[src/rtl/gin_source.sv]
// GIN packet source: queues {row_tag, col_tag, value} packets and issues them to the X/Y bus controllers.
// Optional statistics counters (pkt_sent, stall_cycles) are built when GIN_SOURCE_STATS_EN is defined.
module gin_source #(
    parameter int unsigned ID_LEN     = 4,
    parameter int unsigned VALUE_LEN  = 32,
    parameter int unsigned FIFO_DEPTH = 4
) (
    input  logic                 clk,
    input  logic                 rst,
    input  logic                 in_valid,
    output logic                 in_ready,
    input  logic [ID_LEN-1:0]    in_row_tag,
    input  logic [ID_LEN-1:0]    in_col_tag,
    input  logic [VALUE_LEN-1:0] in_value,
    input  logic                 flush,
    output logic [ID_LEN-1:0]    row_tag,
    output logic [ID_LEN-1:0]    col_tag,
    output logic                 enable_out,
    output logic [VALUE_LEN-1:0] value_out,
    input  logic                 ready_in,
    output logic                 empty
`ifdef GIN_SOURCE_STATS_EN
    ,
    output logic [31:0]          pkt_sent,
    output logic [31:0]          stall_cycles
`endif
);

    localparam int unsigned PTR_W   = (FIFO_DEPTH > 1) ? $clog2(FIFO_DEPTH) : 1;
    localparam int unsigned CNT_W   = PTR_W + 1;
    localparam int unsigned ENTRY_W = 2 * ID_LEN + VALUE_LEN;

    typedef enum logic [1:0] {
        IDLE  = 2'd0,
        ISSUE = 2'd1,
        DRAIN = 2'd2
    } state_t;

    state_t state;
    state_t state_next;

    logic [ENTRY_W-1:0]   mem [FIFO_DEPTH];
    logic [PTR_W-1:0]     wr_ptr;
    logic [PTR_W-1:0]     rd_ptr;
    logic [CNT_W-1:0]     count;
    logic [ID_LEN-1:0]    row_q;
    logic [ID_LEN-1:0]    col_q;
    logic [ID_LEN-1:0]    head_row;
    logic [ID_LEN-1:0]    head_col;
    logic [VALUE_LEN-1:0] head_value;
    logic                 full;
    logic                 push;
    logic                 pop;

    assign {head_row, head_col, head_value} = mem[rd_ptr];

    // Handshakes: in_ready never looks at ready_in, and flush masks the bus immediately.
    assign full       = (count == CNT_W'(FIFO_DEPTH));
    assign empty      = (count == '0);
    assign in_ready   = ~full & ~flush & (state != DRAIN);
    assign enable_out = (state == ISSUE) & ~empty & ~flush;
    assign push       = in_valid & in_ready;
    assign pop        = enable_out & ready_in;

    // Bus outputs: head while enabled, otherwise zero payload and last tags.
    assign row_tag   = enable_out ? head_row : row_q;
    assign col_tag   = enable_out ? head_col : col_q;
    assign value_out = enable_out ? head_value : '0;

    always_ff @(posedge clk) begin
        if (!rst) begin
            state <= IDLE;
        end else begin
            state <= state_next;
        end
    end

    always_comb begin
        state_next = state;
        unique case (state)
            IDLE: begin
                if (push || !empty) begin
                    state_next = ISSUE;
                end
            end
            ISSUE: begin
                if (pop && (count == CNT_W'(1)) && !push) begin
                    state_next = IDLE;
                end
            end
            DRAIN: begin
                state_next = IDLE;
            end
            default: begin
                state_next = IDLE;
            end
        endcase
        if (flush) begin
            state_next = DRAIN;
        end
    end

    // Pointer and occupancy bookkeeping; DRAIN wipes the queue in one edge.
    always_ff @(posedge clk) begin
        if (!rst) begin
            wr_ptr <= '0;
            rd_ptr <= '0;
            count  <= '0;
            row_q  <= '0;
            col_q  <= '0;
        end else begin
            if (state == DRAIN) begin
                wr_ptr <= '0;
                rd_ptr <= '0;
                count  <= '0;
            end else begin
                if (push) begin
                    wr_ptr <= wr_ptr + PTR_W'(1);
                end
                if (pop) begin
                    rd_ptr <= rd_ptr + PTR_W'(1);
                end
                if (push && !pop) begin
                    count <= count + CNT_W'(1);
                end else if (pop && !push) begin
                    count <= count - CNT_W'(1);
                end
            end
            if (enable_out) begin
                row_q <= head_row;
                col_q <= head_col;
            end
        end
    end

    // Packet storage carries no reset.
    always_ff @(posedge clk) begin
        if (push) begin
            mem[wr_ptr] <= {in_row_tag, in_col_tag, in_value};
        end
    end

`ifdef GIN_SOURCE_STATS_EN
    // Saturating statistics; flush leaves them untouched.
    always_ff @(posedge clk) begin
        if (!rst) begin
            pkt_sent     <= '0;
            stall_cycles <= '0;
        end else begin
            if (pop && (pkt_sent != '1)) begin
                pkt_sent <= pkt_sent + 32'd1;
            end
            if (enable_out && !ready_in && (stall_cycles != '1)) begin
                stall_cycles <= stall_cycles + 32'd1;
            end
        end
    end
`endif

endmodule

[config.mk]
export PLATFORM = ihp-sg13g2
export DESIGN_NAME = gin_source
export DESIGN_NICKNAME = d
export VERILOG_FILES = /design/src/rtl/gin_source.sv
export SDC_FILE = /design/constraint.sdc
export NUM_CORES = 1
export LEC_CHECK = 0
export BUFFER_PORTS_ARGS = -buffer_cell sg13g2_buf_2
export CAP_MARGIN = 40
export CELL_PAD_IN_SITES_DETAIL_PLACEMENT = 0
export CELL_PAD_IN_SITES_GLOBAL_PLACEMENT = 1
export CORE_MARGIN = 20
export CORE_UTILIZATION = 55
export DETAILED_ROUTE_END_ITERATION = 10
export GPL_TIMING_DRIVEN = 0
export PLACE_DENSITY = 0.94
export SYNTH_ARGS = -nofsm -noshare
export SYNTH_HDL_FRONTEND = slang
export SYNTH_SLANG_ARGS = --single-unit
[constraint.sdc]
create_clock -name clk -period 2.3 [get_ports clk]
set_input_delay 0.46 -clock clk [delete_from_list [all_inputs] [get_ports clk]]
set_output_delay 0.46 -clock clk [all_outputs]
set_load 0.1 [all_outputs]
---- Word level (Yosys, flattened, before mapping) ----
Memories as Yosys holds them, arrays and structs flattened. A register that Yosys moved wholly into a read port is not among the register bits.
Index checks and enable logic that the tools add are counted.
operators by class
  div/mod/pow operators ................... 0
  reductions and logical operators ........ 15
  shift operators ......................... 0
  mux-type cells .......................... 13
  multiply operators ...................... 0
  add/sub/neg operators ................... 4
  bitwise operators ....................... 10
  $lt $le $gt $ge ......................... 0
  equal/unequal tests ..................... 9
operators with widths
  cell                   number
  $mux W32               1
  $mux W2                5
  $mux W4                2
  $and A1 B1 Y1          6
  $mux W3                2
  $add A2 B1 Y2 const B  2
  $logic_and A1 B1 Y1    4
  $ne A2 B2 Y1 const B   2
  $not A1 Y1             4
  $pmux W2 S2            1
  $reduce_and A2 Y1      2
  $reduce_or A2 Y1       2
  $add A3 B1 Y3 const B  1
  $eq A3 B1 Y1 const B   1
  $eq A3 B3 Y1 const B   1
  $logic_not A1 Y1       3
  $logic_not A3 Y1       1
  $ne A3 B2 Y1 const B   1
  $ne A3 B3 Y1 const B   1
  $sub A3 B1 Y3 const B  1
  $eq A2 B1 Y1 const B   1
  $eq A2 B2 Y1 const B   1
  $logic_not A2 Y1       1
  $mux W1                2
  other kinds (3)        3
storage, ports and cells
  input port bits ......................... 45
  latch bits .............................. 0
  word-level logic and storage cells ...... 59
  bits in registers ....................... 17
  memories kept ........................... 1
  output and inout port bits .............. 43
  bits in writable memories ............... 160
  ROM bits ................................ 0
memory list
  memory  depth  width  read ports  clocked after Yosys merged registers in  wr ports  line  source
  mem     4      40     1           1                                        1         42    logic [ENTRY_W-1:0] mem [FIFO_DEPTH];

---- Logic depth before layout (Yosys ltp) ----
  word-level depth ........................ 10
  gate-level depth with buffers ........... 8
  mapped depth without buffers ............ 5

---- Least setup slack after synthesis ----
No wires, ideal clock.
  path type ............................... register -> output
  from .................................... register count[0]
  to ...................................... output value_out[22]
  arrival time ............................ 2.236 ns
  buffers on the path ..................... 4
  cell stages (with the launch flop) ...... 8
  data required time ...................... 1.840 ns
  path slack .............................. -0.396 ns
  cell sequence ........................... dfrbpq_1 > buf_16 > nor3_1 > nor4_1 > buf_2 > buf_4 > buf_2 > and2_1
between the ends
  word-level cells in the longest chain between the ends .. 5
RTL lines
  what                         line  source
  start: declaration           45    logic [CNT_W-1:0] count;
  start signal: assignment     124   count <= count + CNT_W'(1);
  start signal: assignment     126   count <= count - CNT_W'(1);
  $logic_not A3 Y1             59    assign empty = (count == '0);
  net empty                    21    output logic empty
  $not A1 Y1                   61    assign enable_out = (state == ISSUE) & ~empty & ~flush;
  $and A1 B1 Y1 (2 in series)  61
  net enable_out               18    output logic enable_out,
  $mux W32                     68    assign value_out = enable_out ? head_value : '0;
  end: declaration             19    output logic [VALUE_LEN-1:0] value_out,
The timed path passes the listed nets, and every way through them passes these cells.

==> results_tabular.tex <==
\begin{tabular}{lr}
\hline
Metric & Value \\
\hline
\multicolumn{2}{l}{\textbf{Outcome}} \\
Run status & finished, violations left \\
Violated checks & max-fanout violations \\
\multicolumn{2}{l}{\textbf{STA}} \\
Slew at the pin closest to its max-slew limit & 0.2932 ns \\
Final hold vios & 0 \\
Maximum clock skew at final layout & 0.003827 ns \\
Share of the cycle needed by the critical path after routing & 95.42\% \\
F\_max & 455.7 MHz \\
Setup WS post-layout & 0.1053 ns \\
Number of max-fanout violations in the final report & 1 \\
RSZ-0062 raised after global routing & false \\
Fin crit period & 2.195 ns \\
Max Slew Vio Count & 0 \\
Total Neg Setup Slack & 0 ns \\
Setup violation total in the final timing report & 0 \\
Max transition margin & 88.31\% \\
\multicolumn{2}{l}{\textbf{Place}} \\
Weighted congestion at the end of routability-driven global placement & 0.5145 \\
Placed insts & 812 \\
HPWL after DPL & 19,380 um \\
\# port buffers & 87 \\
Worst setup timing slack at the placement stage & -0.2499 ns \\
\multicolumn{2}{l}{\textbf{Job}} \\
Number of max-cap violations & 0 \\
\multicolumn{2}{l}{\textbf{Worst setup path}} \\
Arrival time of the worst setup path & 1.73 ns \\
Worst Reg2Reg Path Length in Cells & 11 \\
Critical Path Start Type & register \\
Data required time of the worst path & 1.84 ns \\
Crit Path Class & register to primary output \\
Crit-path max FO & 8 \\
Capturing element type of the critical path & primary output \\
\multicolumn{2}{l}{\textbf{Global route}} \\
Total grt overflow & 0 \\
Initial antenna violation count & 0 \\
Wire length of the first global-routing pass & 39,760 um \\
Pin count of the biggest net entering global routing & 17 \\
Vias in the first global route & 5,571 \\
Global routing usage summed across all routing layers & 8.309\% \\
\multicolumn{2}{l}{\textbf{Power}} \\
Cell Pwr Density & 434.9 nW/um2 \\
Worst VDD drop & 8.674 mV \\
Overall power after layout & 8480 uW \\
Static leakage power & 0.6396 uW \\
\multicolumn{2}{l}{\textbf{Synthesis}} \\
Flops \& latches, synth & 179 \\
Warnings, synthesis & 1 \\
Fraction of the yosys area taken by sequential cells & 58.15\% \\
Count of cell types in the netlist & 29 \\
Post-Synthesis Cell Area & 15,080 um2 \\
Main flop type after synthesis & dfrbpq\_1 \\
Syn\_area\_per\_cell & 29.22 um2 \\
Mapped Cells & 516 \\
\multicolumn{2}{l}{\textbf{Floorplan}} \\
Cell Rows & 43 \\
Die extent in y & 205.6 um \\
Initial standard-cell utilization of the core & 56.19\% \\
Tap cell count & 0 \\
Number of top-level design ports & 88 \\
Placeable core region & 26,840 um2 \\
Die area & 42,260 um2 \\
Horizontal die dimension & 205.6 um \\
\multicolumn{2}{l}{\textbf{Clocking}} \\
Number of buffers between clock root and the deepest sink & 3 \\
Clock Root Buffer & buf\_8 \\
CTS Hold Bufs & 0 \\
Number of clock sinks & 179 \\
H-tree lvl count & 5 \\
Number of buffers created by CTS & 49 \\
Clock tree from TritonCTS & done \\
Insertion delay of the later-clocked pin in the worst-skew pair & 0.37 ns \\
Clock slew at the register clock pins of the worst setup and hold paths & 0.03 ns \\
\multicolumn{2}{l}{\textbf{Route}} \\
Metal2 wire length & 14,450 um \\
Iteration count of the initial detailed-routing pass & 4 \\
Final WL & 25,610 um \\
Routed WL per cell & 29.27 um \\
Drc violations & 0 \\
Starting DRT DRC Count & 125 \\
Via total after detailed routing & 4,798 \\
Count of nets left with antenna violations after detail routing & 0 \\
Routed length on Metal3 & 11,050 um \\
Via density per instance & 5.483 \\
Metal4 WL post-DR & 113 um \\
\multicolumn{2}{l}{\textbf{Min path}} \\
Class of the tightest hold or removal check & input port to register \\
Number of cells on the worst hold path & 2 \\
\multicolumn{2}{l}{\textbf{Final layout}} \\
Diodes inserted & 0 \\
Area added between synthesis and finish & 29.31\% \\
Fraction of final layout cells sized beyond drive strength 1 & 22.17\% \\
Non-Filler Instances & 875 \\
Final net count & 909 \\
Most frequent cells in the layout & dfrbpq\_1 (179), tiehi (179), mux2\_1 (168), buf\_2 (71), buf\_8 (62) \\
\hline
\end{tabular}
==> stage by stage <==
stage / hold WS (ns) / area [um2] / util (%)
after CTS: 0.2557 / 19430 / 72.40
after global routing: 0.2603 / 19500 / 72.65
final: 0.2773 / 19500 / 72.65
after detailed placement: 0.3105 / 17390 / 64.81
after global placement: 0.3081 / 17170 / 63.97
after floorplan: 0.2987 / 16380 / -
==> critical path: stages, from the launching register on <==
cell	delay [ns]
dfrbpq_1	0.18
buf_2	0.13
buf_4	0.14
buf_4	0.16
buf_2	0.16
buf_8	0.13
mux4_1	0.23
and2_1	0.09
buf_4	0.14
==> sequential cells by signal (all words and copies together) (netlist names), named ones only <==
register	flops
mem	160
col_q	4
rd_ptr	2
state	2
wr_ptr	2
row_q	4
count	3
==> logic make-up (layout without fill, tap and decap cells) <==
logic type / count (synthesis) / after routing / share of synthesized area (%)
XOR/XNOR: 5 / 5 / 0.4813
AND/OR/NAND/NOR: 69 / 69 / 4.187
flip-flops: 179 / 179 / 58.15
AO/OA/AOI/OAI: 10 / 10 / 0.7219
buffers and inverters: 44 / 225 / 6.088
other: 1 / 179 / 0.04813
multiplexers: 208 / 208 / 30.32
==> per-layer routing <==
metal / up-vias / track usage [%] / part of all wire, %
Metal4: 0 / 0 / 0.44
Metal2: 2187 / 21.18 / 56
Metal3: 17 / 12.99 / 43
Metal1: 2594 / - / -
Metal5: - / 0 / 0
==> area by class of cell <==
type                            instances  area (um2)
Multi-Input combinational cell        292        5414
Buffer                                 41       909.0
Tie cell                              179        1299
Fill cell                            1055        7339
Timing Repair Buffer                  119        1517
Clock buffer                           49        1504
Clock inverter                         13       70.76
Sequential cell                       179        8769
Inverter                                3       16.33
==> path summary, 6_finish.rpt <==
check / slack, ns / to / start
min: 0.28 / state[1] / flush
max reg2reg: 0.35 / mem[2][20] / count[0]
min reg2reg: 0.32 / mem[3][28] / mem[3][28]
max: 0.11 / value_out[1] / register
==> synth_stat cells (all sizes together) (3+ instances only) <==
library cell  count  area (um2)
xnor2             3       43.55
dfrbpq          179        8769
buf              41       901.8
nor2              7       54.43
mux4             40        1524
and2             42       381.0
nand2             3       21.77
inv               3       16.33
nand3             7       63.50
mux2            168        3048
a21oi             4       36.29
==> where the power goes <==
| part | switching (uW) | internal (uW) |
|---|---|---|
| registers | 139 | 4740 |
| logic | 182 | 361 |
| clock network | 976 | 2080 |
==> what timing repair did <==
action / CTS / global route
setup buffers: 1 / 0
gates resized for setup: 76 / 14
endpoints found under the setup margin: 34 / 28
No activity file was read; power rests on OpenSTA's default activity.
